$ cat config.mk
export PLATFORM = asap7
export DESIGN_NAME = ror_arb16
export DESIGN_NICKNAME = d
export VERILOG_FILES = /design/src/rtl/rot_pkg.sv /design/src/rtl/ror_shifter16.sv /design/src/rtl/ror_arb16.sv
export SDC_FILE = /design/constraint.sdc
export NUM_CORES = 1
export LEC_CHECK = 0
export BUFFER_PORTS_ARGS = -buffer_cell BUFx4_ASAP7_75t_R
export CAP_MARGIN = 20
export CORE_AREA = 1 1 15.5 15.7
export CORNER = BC
export CTS_BUF_LIST = BUFx4_ASAP7_75t_R
export CTS_CLUSTER_SIZE = 14
export DETAILED_ROUTE_END_ITERATION = 10
export DIE_AREA = 0 0 16.5 16.7
export PLACE_DENSITY_LB_ADDON = 0.05
export REMOVE_ABC_BUFFERS = 1
export SETUP_SLACK_MARGIN = 20.0
export SYNTH_ARGS = -nofsm -noshare
export SYNTH_HDL_FRONTEND = slang
export SYNTH_SLANG_ARGS = --single-unit
$ cat constraint.sdc
# times in ps, capacitances in fF
create_clock -name clk -period 240 [get_ports clk]
set_clock_uncertainty 15 [all_clocks]
set_input_delay 48 -clock clk [delete_from_list [all_inputs] [get_ports clk]]
set_output_delay 48 -clock clk [all_outputs]
set_load 2 [all_outputs]
$ cat src/rtl/rot_pkg.sv
// Shared constants, types and helpers for the rotate/arbiter slice.
//   ROT_W / AMT_W          : operand width and rotate-amount width
//   DIR_RIGHT / DIR_LEFT   : encoding of the per-request direction bit
//   out_state_e            : occupancy state of the one-deep output stage
//   left_to_right_amt(amt) : right-rotate amount equivalent to a left rotate by amt
package rot_pkg;

    localparam int unsigned ROT_W = 16;
    localparam int unsigned AMT_W = 4;

    localparam logic DIR_RIGHT = 1'b0;
    localparam logic DIR_LEFT  = 1'b1;

    typedef enum logic {
        ST_EMPTY = 1'b0,
        ST_FULL  = 1'b1
    } out_state_e;

    // Rotating left by n equals rotating right by (ROT_W - n) mod ROT_W.
    function automatic logic [AMT_W-1:0] left_to_right_amt(input logic [AMT_W-1:0] amt);
        return AMT_W'(0 - amt);
    endfunction

endpackage

$ cat src/rtl/ror_shifter16.sv
// Combinational 16-bit rotate-right.
//   din  : operand
//   s    : rotate-right amount, 0..15
//   dout : din rotated right by s
module ror_shifter16
    import rot_pkg::*;
(
    input  logic [ROT_W-1:0] din,
    input  logic [AMT_W-1:0] s,
    output logic [ROT_W-1:0] dout
);

    logic [2*ROT_W-1:0] dbl;

    // Shifting the doubled operand right leaves the rotated word in the low half.
    always_comb begin
        dbl  = {din, din} >> s;
        dout = dbl[ROT_W-1:0];
    end

endmodule

$ cat src/rtl/ror_arb16.sv
// Two-requester arbiter sharing one rotate-right shifter, with a one-deep
// valid/ready output register tagged by source and saturating grant counters.
//   clk, rst                       : clock, synchronous active-high reset
//   reqN_valid/ready/data/amt/dir  : requester N handshake and operation (N = 0, 1)
//   out_valid/out_ready            : output stage handshake
//   out_data, out_src              : rotated result and index of its requester
//   grant_cnt0, grant_cnt1         : saturating counts of accepted operations
module ror_arb16
    import rot_pkg::*;
#(
    parameter bit          RR_EN = 1'b1,
    parameter int unsigned CNT_W = 16
) (
    input  logic             clk,
    input  logic             rst,

    input  logic             req0_valid,
    output logic             req0_ready,
    input  logic [ROT_W-1:0] req0_data,
    input  logic [AMT_W-1:0] req0_amt,
    input  logic             req0_dir,

    input  logic             req1_valid,
    output logic             req1_ready,
    input  logic [ROT_W-1:0] req1_data,
    input  logic [AMT_W-1:0] req1_amt,
    input  logic             req1_dir,

    output logic             out_valid,
    input  logic             out_ready,
    output logic [ROT_W-1:0] out_data,
    output logic             out_src,

    output logic [CNT_W-1:0] grant_cnt0,
    output logic [CNT_W-1:0] grant_cnt1
);

    out_state_e       state_q, state_d;
    logic             last_grant;
    logic             can_accept;
    logic             grant_any;
    logic             grant;
    logic             accept;
    logic [ROT_W-1:0] sel_data;
    logic [AMT_W-1:0] sel_amt;
    logic             sel_dir;
    logic [AMT_W-1:0] eff_amt;
    logic [ROT_W-1:0] rot_data;

    // Output-stage FSM: state register
    always_ff @(posedge clk) begin
        if (rst) begin
            state_q <= ST_EMPTY;
        end else begin
            state_q <= state_d;
        end
    end

    // Output-stage FSM: next state
    always_comb begin
        state_d = state_q;
        case (state_q)
            ST_EMPTY: if (accept)                   state_d = ST_FULL;
            ST_FULL:  if (out_ready && !accept)     state_d = ST_EMPTY;
            default:                                state_d = ST_EMPTY;
        endcase
    end

    // Output-stage FSM: outputs
    always_comb begin
        out_valid  = (state_q == ST_FULL);
        can_accept = !rst && (!out_valid || out_ready);
    end

    // Arbiter: a contest only arises when both requesters are valid
    always_comb begin
        grant_any = req0_valid || req1_valid;
        grant     = 1'b0;
        if (req0_valid && req1_valid) begin
            grant = RR_EN ? ~last_grant : 1'b0;
        end else if (req1_valid) begin
            grant = 1'b1;
        end
        accept     = can_accept && grant_any;
        req0_ready = accept && req0_valid && (grant == 1'b0);
        req1_ready = accept && req1_valid && (grant == 1'b1);
    end

    // Operand mux feeding the shared shifter
    always_comb begin
        sel_data = grant ? req1_data : req0_data;
        sel_amt  = grant ? req1_amt  : req0_amt;
        sel_dir  = grant ? req1_dir  : req0_dir;
        eff_amt  = (sel_dir == DIR_LEFT) ? left_to_right_amt(sel_amt) : sel_amt;
    end

    ror_shifter16 u_shifter (
        .din  (sel_data),
        .s    (eff_amt),
        .dout (rot_data)
    );

    // Result register, round-robin pointer and counters
    always_ff @(posedge clk) begin
        if (rst) begin
            out_data   <= '0;
            out_src    <= 1'b0;
            last_grant <= 1'b1;
            grant_cnt0 <= '0;
            grant_cnt1 <= '0;
        end else if (accept) begin
            out_data   <= rot_data;
            out_src    <= grant;
            last_grant <= grant;
            if (grant == 1'b0) begin
                if (grant_cnt0 != '1) grant_cnt0 <= grant_cnt0 + CNT_W'(1);
            end else begin
                if (grant_cnt1 != '1) grant_cnt1 <= grant_cnt1 + CNT_W'(1);
            end
        end
    end

endmodule

==> metrics.yaml, run 1 <==
outcome: "finished, violations left"
failed_checks: "negative setup slack"
setup_viol: 21
final_cells: 759
clk_path_buf_depth: 2
yosys_register_bits: 51
min_path_type: "in -> reg"
tritoncts: "done"
crit_path_top_delay_cell: "DFFHQNx1"
required_ps: 269
tightest_slew_ps: 77.1
avgViaCountPerCell: 6.08
diodes: 0
cts_made_buffers: 5
drc: 0
seqCellArea_sq_um: 14.9
clock-sinks: 51
postRouteAntennaNets: 0
min_period_ps: 249
floorplan.rows: 54
p_seq_share_pct: 36.1
grt_setup_unrepaired: "true"
whs_ps: 12.8
cts_hold_buf: 0
dieArea_sq_um: 276
initial_utilization_pct: 25.2
crit_family: "compound AO/OA/AOI/OAI gates"
crit_chain: "BUFx3 > OA21x2 > BUFx6f > BUFx6f > AND2x4 > AO21x1 > XNOR2x2 > NAND2x2 > BUFx6f > AO21x1 > OA211x2"
multi_input_area_sq_um: 34.6
finalCritPeriodShare_pct: 104
dpl.hpwl_um: 1120
seq_area_frac_synth_pct: 27.9
clock_power_share_pct: 17.5
grt_overflow_total: 0
syn_to_final_growth_pct: 41.3
powerDensity_mw_per_mm2: 12700
drt_iter0_markers: 70
chipHeight_um: 16.7
yosys.cell_types.count: 33
grt_max_degree: 41
maxSlewViolCount: 0
io-pin-count: 99
slowest_delay_ps: 41
wire_per_inst_um: 1.87
clk_pin_slew_ps: 22
path_max_fanout: 5
syn_inst: 473
avgSynthCellArea_sq_um: 0.113
ir_drop_v: 0.00341
grt_pass1_vias: 4605
nFillCells: 1109
power.share.switching_pct: 33.1
synth_top_area_share_pct: 27.9
routed-wl-m3_um: 719
drt_pass1_iterations: 3
end_kind: "flop"
die_w_um: 16.5
netlist_area_sq_um: 53.2
path_common_cell: "BUFx6f"
p_comb_share_pct: 46.4
hold_violations: 0
via_count: 4612
clk_latency_ps: 44
internal_power_w: 0.000641
grt_pass1_wl_um: 2270
design_area_sq_um: 75.2
port_buffers: 98
place_congestion: 0.536
maxCapViolations: 0
htree_levels: 2
drive_above_1_share_pct: 51.0
dp.cells: 725
ys_warn_count: 1
critPathBufInv: 4
core_area_sq_um: 211
grt_usage_pct: 6.35
start_kind: "flop"
wl_um: 1420
switching_power_w: 0.000317
finalNetCount: 697
p_leak_nw: 53.8
placed_cell_area_sq_um: 70.7
crit_type: "reg -> reg"
wl_m2_um: 559
cts_root_buf: "BUFx4"
max_freq_mhz: 4020
ys_top_cells_by_area: "DFFHQNx1, OA211x2, OR3x1"
crit_arrival_ps: 278
yosys.area.top_type: "DFFHQNx1"
m4WireLength_um: 100
maxSlewHeadroom_pct: 75.9
fin_ws_ps: -9.01
flip-flops by register name (all words and copies together) (netlist names):
name        cells
grant_cnt0     16
grant_cnt1     16
last_grant      1
out_data       16
out_src         1
out_valid       1
cells by family after synthesis:
| logic type | after synthesis | share of synthesized area [%] |
|---|---|---|
| AO/OA/AOI/OAI | 127 | 26.0 |
| XOR/XNOR | 11 | 3.31 |
| buffers and inverters | 92 | 9.72 |
| flip-flops | 51 | 27.9 |
| AND/OR/NAND/NOR | 192 | 33.0 |
power groups by stage:
stage	registers (W)	logic, W	clock network, W
5_1_grt	0.000347	0.000465	0.000181
2_1_floorplan	0.000359	0.000265	0
3_5_place_dp	0.000359	0.000409	0
6_report	0.000346	0.000445	0.000168
3_3_place_gp	0.000359	0.000409	0
4_1_cts	0.000346	0.000443	0.000174
cells in the mapped netlist (all sizes together):
| cell | n |
|---|---|
| AND3 | 23 |
| NAND3 | 2 |
| DFFHQN | 51 |
| AND2 | 23 |
| XNOR2 | 9 |
| BUF | 25 |
| AOI211 | 1 |
| NAND2 | 39 |
| AO21 | 44 |
| OA211 | 34 |
| OAI22 | 1 |
| INV | 67 |
| XOR2 | 2 |
| AOI221 | 6 |
| OR3 | 47 |
| OR2 | 22 |
| AOI21 | 6 |
| AND4 | 4 |
| OA21 | 22 |
| OR5 | 6 |
| NOR2 | 20 |
| NOR3 | 1 |
| OAI21 | 13 |
| OR4 | 5 |
metal layers:
metal,vias to the layer above,share of wire [%],global-route usage (%)
M4,50,7.0,1.91
M6,0,0,0
M1,1968,-,-
M3,175,51,13.5
M7,-,0,0
M2,2419,39,13.6
M5,0,3.0,1.60
placed cells by master, fill, tap and decap left out, types with 2 or more instances in the layout:
cell        n
BUFx3      79
NAND2x1    33
AO21x2      4
AOI221x1    6
OR2x6       2
NAND3x1     2
OR4x1       5
OA211x2    34
INVx1      64
OR3x2       2
NOR2x1     15
AND2x4      4
XNOR2x2     9
NAND2x2     6
AND3x1     23
BUFx4     102
AOI21x1     6
NOR2x2      5
OR3x1      45
DFFHQNx1   51
AO21x1     40
OR2x2      21
OA21x2     22
AND2x2     19
BUFx6f     13
XOR2x2      2
INVx2       4
BUFx2       2
OAI21x1    14
OR5x1       6
AND4x1      4
final timing paths:
path / cells after the start / slack, ps / to / startpoint
worst max-delay path: 11 / -9 / out_data[6]$_SDFFE_PP0P_ / last_grant$_SDFFE_PP1P_
worst min-delay path: 3 / 13 / out_data[1]$_SDFFE_PP0P_ / rst
worst max register to register: 11 / -9 / out_data[6]$_SDFFE_PP0P_ / last_grant$_SDFFE_PP1P_
worst min register to register: 1 / 24 / grant_cnt1[15]$_SDFFE_PP0P_ / grant_cnt1[15]$_SDFFE_PP0P_
tightest hold or removal path, stage by stage:
cell and delay, ps:
BUFx4 16, AO21x1 11, AOI221x1 8
layout make-up:
class                   instances  area share (%)
clock buffers                   6           0.814
multi-input cells             334            46.0
clock inverters                 2           0.155
repair buffers                191            25.1
inverters                      67            3.97
flip-flops and latches         51            19.8
well taps                     108            4.19
per-stage QoR:
| stage | total power (W) | setup TNS [ps] | util [%] | setup WS [ps] |
|---|---|---|---|---|
| final | 0.000959 | -127 | 35.6 | -9.01 |
| after CTS | 0.000963 | -135 | 35.4 | -9.84 |
| after global placement | 0.000768 | -816 | 33.5 | -44.6 |
| after detailed placement | 0.000768 | -829 | 33.5 | -45.6 |
| after global routing | 0.000992 | -259 | 35.6 | -14.4 |
| after floorplan | 0.000624 | -3129 | - | -89.1 |
repair_timing:
| item | CTS | global route |
|---|---|---|
| setup endpoints to repair | 38 | 46 |
| pin swaps | 38 | 14 |
| setup buffers | 15 | 3 |
| gates cloned | 8 | 0 |
| resized for setup | 26 | 9 |
Note: power is estimated with default switching activity, not from simulation.
==> run 2: changes to the inputs <==
REMOVE_ABC_BUFFERS = unset   (was 1)
==> run 2 against run 1 <==
Compared with the run above: the run still ends with negative setup slack unresolved; setup slack got worse by 4.7 ps; first-iteration DRC count increased by 29%; die area unchanged; routed wire length decreased by 0.63%; highest routed layer unchanged; sequential share of layout area decreased by 0.11 points.
==> metrics.yaml, run 2 (synthesis gave the netlist of run 1 again) <==
drt_pass1_iterations: 3  # unchanged
cts_root_buf: "BUFx4"
floorplan.rows: 54  # unchanged
tns_ps: -237  # -110 ps
finalNetCount: 694  # -0.43%
grt_max_degree: 41  # unchanged
reg2reg_slack_ps: -14  # -5 ps
syn_to_final_growth_pct: 42.1
place_congestion: 0.545  # +1.6%
r2r_start: "last_grant$_SDFFE_PP1P_"
slowest_delay_ps: 43  # +2 ps
grt_usage_pct: 6.29  # -0.059 points
cts_hold_buf: 0  # unchanged
grt_pass1_vias: 4515  # -2.0%
cts_made_buffers: 5  # unchanged
max_freq_mhz: 3940  # -1.8%
dieArea_sq_um: 276  # unchanged
clk_latency_ps: 48  # +3 ps
start_kind: "flop"
crit_chain: "BUFx3 > OA211x2 > AO21x2 > XOR2x2 > BUFx6f > NOR2x2 > OR3x1 > AO21x1 > OA211x2"
dpl.hpwl_um: 1160  # +2.9%
failed_checks: "negative setup slack"
tritoncts: "done"
whs_endpoint: "grant_cnt1[15]$_SDFFE_PP0P_"
clk_path_buf_depth: 2  # unchanged
clock-sinks: 51  # unchanged
maxSlewHeadroom_pct: 74.4  # -1.5 points
drive_above_1_share_pct: 51.5  # +0.54 points
p_seq_share_pct: 35.6  # -0.5 points
core_area_sq_um: 211  # unchanged
clock_power_share_pct: 18.4  # +0.9 points
p_leak_nw: 54.5  # +1.3%
setup_viol: 29  # +38%
internal_power_w: 0.000643  # +0.30%
drc: 0  # unchanged
avgViaCountPerCell: 6.08  # +0.11%
power.share.switching_pct: 33.9  # +0.78 points
finalCritPeriodShare_pct: 106  # +1.9 points
crit_type: "reg -> reg"
chipHeight_um: 16.7  # unchanged
min_path_type: "in -> reg"
final_common_cell: "BUFx4"
required_ps: 270  # about the same
port_buffers: 98  # unchanged
wire_per_inst_um: 1.87  # -0.24%
initial_utilization_pct: 25.2  # unchanged
grt_setup_unrepaired: "true"
final_cell_mix: "BUFx4, BUFx3, INVx1, DFFHQNx1, OR3x1"
dp.cells: 722  # -0.41%
r2r.worst_path.cells: 9  # -2
maxCapViolations: 0  # unchanged
powerDensity_mw_per_mm2: 12900  # +0.92%
path_max_fanout: 7  # +2
min_delay_path_depth: 3  # unchanged
htree_levels: 2  # unchanged
path_common_cell: "OA211x2"
crit_path_top_delay_cell: "DFFHQNx1"
end_kind: "flop"
ir_drop_v: 0.00296  # -13%
wl_um: 1410  # -0.63%
die_w_um: 16.5  # unchanged
diodes: 0  # unchanged
grt_pass1_wl_um: 2230  # -1.9%
syn_nets: 520
outcome: "finished, violations left"
grt_overflow_total: 0  # unchanged
min_period_ps: 254  # +4.66 ps
clk_pin_slew_ps: 24  # +3 ps
power.total_w: 0.000973  # +1.5%
hold_start: "rst"
tightest_slew_ps: 81.8  # +4.69 ps
nFillCells: 1113  # +0.36%
io-pin-count: 99  # unchanged
fin_ws_ps: -13.7  # -4.66 ps
final_cells: 756  # -0.40%
hold_violations: 0  # unchanged
switching_power_w: 0.000330  # +3.9%
p_comb_share_pct: 46.1  # -0.3 points
drt_iter0_markers: 90  # +29%
dpl_worst_slack_ps: -47.6  # -2.04 ps
largestRegisters: "grant_cnt0: 16 flops, grant_cnt1: 16 flops, out_data: 16 flops"
via_count: 4599  # -0.28%
maxSlewViolCount: 0  # unchanged
crit_arrival_ps: 284  # +6 ps
regToRegEndpoint: "out_data[15]$_SDFFE_PP0P_"
postRouteAntennaNets: 0  # unchanged
-- run 2: changes by cell type in the layout (fill, tap and decap cells not counted), sizes merged --
cell,before,now
XOR2,3,2
OR2,23,22
XNOR2,10,9
CKINVDC,0,1
OAI21,14,13
-- run 2: critical path, delay by kind of cell, from the launching register on --
family / cells / cell delay (ps)
AO/OA/AOI/OAI: 4 / 85
flip-flops: 1 / 43
buffers and inverters: 2 / 39
AND/OR/NAND/NOR: 2 / 35
XOR/XNOR: 1 / 32
-- run 2: layout make-up --
cell class | count | area [sq um] | share of cell area, %
multi-input cells | 330 | 34.2 | 45.2
repair buffers | 192 | 19.5 | 25.7
flip-flops and latches | 51 | 14.9 | 19.7
well taps | 108 | 3.15 | 4.16
inverters | 67 | 2.97 | 3.93
clock buffers | 5 | 0.510 | 0.675
clock inverters | 3 | 0.481 | 0.636
-- run 2: stage by stage --
| stage | util [%] | area [sq um] | hold slack (ps) |
|---|---|---|---|
| floorplan | - | 54.0 | 21.9 |
| finish | 35.8 | 75.6 | 16.3 |
| CTS | 35.3 | 74.4 | 14.2 |
| global placement | 33.6 | 70.9 | 25.3 |
| detailed placement | 33.6 | 70.9 | 25.1 |
| global route | 35.8 | 75.6 | 15.0 |
-- run 2: metal layers --
metal / routed length (um) / up-vias / track usage, %
M1: - / 1958 / -
M2: 632 / 2411 / 15.4
M3: 650 / 173 / 11.8
M4: 83 / 57 / 1.90
M5: 46 / 0 / 1.67
M6: 0 / 0 / 0
M7: 0 / - / 0
-- run 2: timing repair --
action / in CTS / in global routing
setup buffers: 17 / 8
hold endpoints to repair: 0 / 0
pin swaps: 38 / 25
cloned: 0 / 1
endpoints found under the setup margin: 38 / 47
gates resized for setup: 25 / 8
-- run 2: worst max path at each step --
stage               slack (ps)  cells after the start               startpoint                        end
finish                     -14                      9  last_grant$_SDFFE_PP1P_  out_data[15]$_SDFFE_PP0P_
global route               -21                      9  last_grant$_SDFFE_PP1P_  out_data[15]$_SDFFE_PP0P_
CTS                        -14                      9  last_grant$_SDFFE_PP1P_  out_data[15]$_SDFFE_PP0P_
detailed placement         -48                     10               req0_valid   out_data[8]$_SDFFE_PP0P_
global placement           -46                     10               req0_valid   out_data[8]$_SDFFE_PP0P_
floorplan                  -13                      9              req1_amt[0]   out_data[7]$_SDFFE_PP0P_
-- run 2: power by group through the flow --
stage / sequential, W / combinational, W / clock [W]
after floorplan: 0.000359 / 0.000303 / 0
after global placement: 0.000359 / 0.000410 / 0
after detailed placement: 0.000359 / 0.000410 / 0
after CTS: 0.000347 / 0.000442 / 0.000184
after global routing: 0.000347 / 0.000470 / 0.000193
final: 0.000346 / 0.000448 / 0.000179
==> run 3: changes to the inputs <==
BUFFER_PORTS_ARGS = -buffer_cell BUFx2_ASAP7_75t_R   (was -buffer_cell BUFx4_ASAP7_75t_R)
==> run 3 against run 2 <==
Compared with the run above: the run still ends with negative setup slack unresolved; worst hold slack worse by 2.2 ps; die area stayed put; non-clock buffer count is 3 lower; design area is 4.5% lower; critical path depth stayed put; utilization is 1.6 points lower; clock power is 3% lower; fmax is 1.0% lower; final cell count is 0.40% lower; setup slack worse by 2.6 ps; sequential power hardly changed; register-to-register slack worse by 3 ps.
==> metrics.yaml, run 3 (synthesis gave the netlist of run 1 again) <==
initial_utilization_pct: 25.2  # unchanged
drc: 0  # unchanged
tritoncts: "done"
p_seq_share_pct: 36.5  # +0.9 points
dpl.hpwl_um: 1140  # -1.7%
drt_iter0_markers: 61  # -32%
grt_overflow_total: 0  # unchanged
maxSlewViolCount: 0  # unchanged
clk_latency_ps: 46  # about the same
grt_pass1_wl_um: 2250  # +0.90%
crit_arrival_ps: 286  # +2 ps
min_period_ps: 256  # +2.63 ps
grt_setup_unrepaired: "true"
place_congestion: 0.527  # -3.3%
hold_violations: 0  # unchanged
maxSlewHeadroom_pct: 72.5  # -1.9 points
wl_um: 1430  # +1.1%
grt_max_degree: 41  # unchanged
crit_type: "reg -> reg"
wire_per_inst_um: 1.90  # +1.5%
end_kind: "flop"
fin_ws_ps: -16.3  # -2.63 ps
start_kind: "flop"
critPathBufInv: 2  # unchanged
clock-sinks: 51  # unchanged
drive_above_1_share_pct: 51.9  # +0.39 points
diodes: 0  # unchanged
finalNetCount: 691  # -0.43%
finalCritPeriodShare_pct: 107  # +1.1 points
htree_levels: 2  # unchanged
syn_nets: 520  # unchanged
tns_ps: -292  # -55.4 ps
p_leak_nw: 50.5  # -7.2%
die_w_um: 16.5  # unchanged
tightest_slew_ps: 87.9  # +6.12 ps
failed_checks: "negative setup slack"
path_max_fanout: 7  # unchanged
chipHeight_um: 16.7  # unchanged
ir_drop_v: 0.00272  # -8.1%
cts_made_buffers: 5  # unchanged
outcome: "finished, violations left"
clk_path_buf_depth: 2  # unchanged
final_cell_mix: "BUFx2, BUFx3, INVx1, DFFHQNx1, OR3x1"
final_common_cell: "BUFx2"
crit_chain: "BUFx3 > OA21x2 > AND3x1 > OR2x2 > XNOR2x2 > BUFx6f > OR3x1 > AO21x1 > OA211x2"
cts_root_buf: "BUFx4"
powerDensity_mw_per_mm2: 13200  # +2.4%
p_comb_share_pct: 45.4  # -0.7 points
drt_pass1_iterations: 4  # +1
via_count: 4628  # +0.63%
dpl_worst_slack_ps: -41.2  # +6.43 ps
grt_usage_pct: 6.34  # +0.048 points
maxCapViolations: 0  # unchanged
min_path_type: "in -> reg"
floorplan.rows: 54  # unchanged
grt_pass1_vias: 4548  # +0.73%
max_freq_mhz: 3900  # -1.0%
clock_power_share_pct: 18.2  # -0.2 points
avgViaCountPerCell: 6.15  # +1.0%
crit_path_top_delay_cell: "DFFHQNx2"
io-pin-count: 99  # unchanged
postRouteAntennaNets: 0  # unchanged
setup_viol: 27  # -6.9%
dieArea_sq_um: 276  # unchanged
core_area_sq_um: 211  # unchanged
switching_power_w: 0.000325  # -1.2%
largestRegisters: "grant_cnt0: 16 flops, grant_cnt1: 16 flops, out_data: 16 flops"
power.share.switching_pct: 34.2  # +0.36 points
slowest_delay_ps: 51  # +8 ps
crit_family: "compound AO/OA/AOI/OAI gates"
clk_pin_slew_ps: 23  # about the same
required_ps: 270  # about the same
syn_to_final_growth_pct: 35.6
port_buffers: 98  # unchanged
internal_power_w: 0.000625  # -2.8%
[run 3: worst paths after layout]
kind,start,to,slack [ps],cells past startpoint
max,last_grant$_SDFFE_PP1P_,out_data[8]$_SDFFE_PP0P_,-16,9
min,rst,grant_cnt1[15]$_SDFFE_PP0P_,14,3
max reg2reg,last_grant$_SDFFE_PP1P_,out_data[8]$_SDFFE_PP0P_,-16,9
min reg2reg,grant_cnt1[15]$_SDFFE_PP0P_,grant_cnt1[15]$_SDFFE_PP0P_,25,1
[run 3: tightest hold or removal path, stage by stage]
cell,delay [ps]
BUFx2,11
BUFx3,19
AOI21x1,7
[run 3: power groups by stage]
stage	Clock, W	Sequential, W	Combinational [W]
2_1_floorplan	0	0.000359	0.000303
3_3_place_gp	0	0.000360	0.000393
3_5_place_dp	0	0.000360	0.000393
4_1_cts	0.000180	0.000347	0.000428
5_1_grt	0.000190	0.000348	0.000452
6_report	0.000173	0.000347	0.000431
[run 3: layout make-up]
type / count / area [sq um]
Clock inverter: 3 / 0.248
Fill cell: 1128 / 139
Tap cell: 108 / 3.15
Sequential cell: 51 / 14.9
Inverter: 67 / 2.97
Timing Repair Buffer: 189 / 16.4
Multi-Input combinational cell: 330 / 34.0
Clock buffer: 5 / 0.510
[run 3: repair_timing]
item / 4_1_cts / 5_1_grt
cloned: 4 / 0
pin swaps: 34 / 19
endpoints found under the hold margin: 0 / 0
hold buffers: 0 / 0
gates resized for setup: 25 / 7
setup buffers: 13 / 7
setup endpoints to repair: 38 / 49
[run 3: layer usage]
layer  part of all wire (%)  global-route usage, %  routed length [um]
M2                       46                   15.8                 653
M3                       44                   11.5                 630
M4                      6.8                   2.09                  97
M5                      3.3                   1.76                  47
M6                        0                      0                   0
M7                        0                      0                   0
[run 3: per-stage QoR]
step	utilization [%]	area [sq um]	total power (W)	std cells	hold WS, ps
floorplan	-	54.0	0.000662	473	21.9
global placement	32.3	68.1	0.000753	721	25.3
detailed placement	32.3	68.1	0.000753	721	25.3
CTS	33.8	71.4	0.000955	746	13.1
global route	34.2	72.2	0.000990	753	13.8
finish	34.2	72.2	0.000951	753	14.1
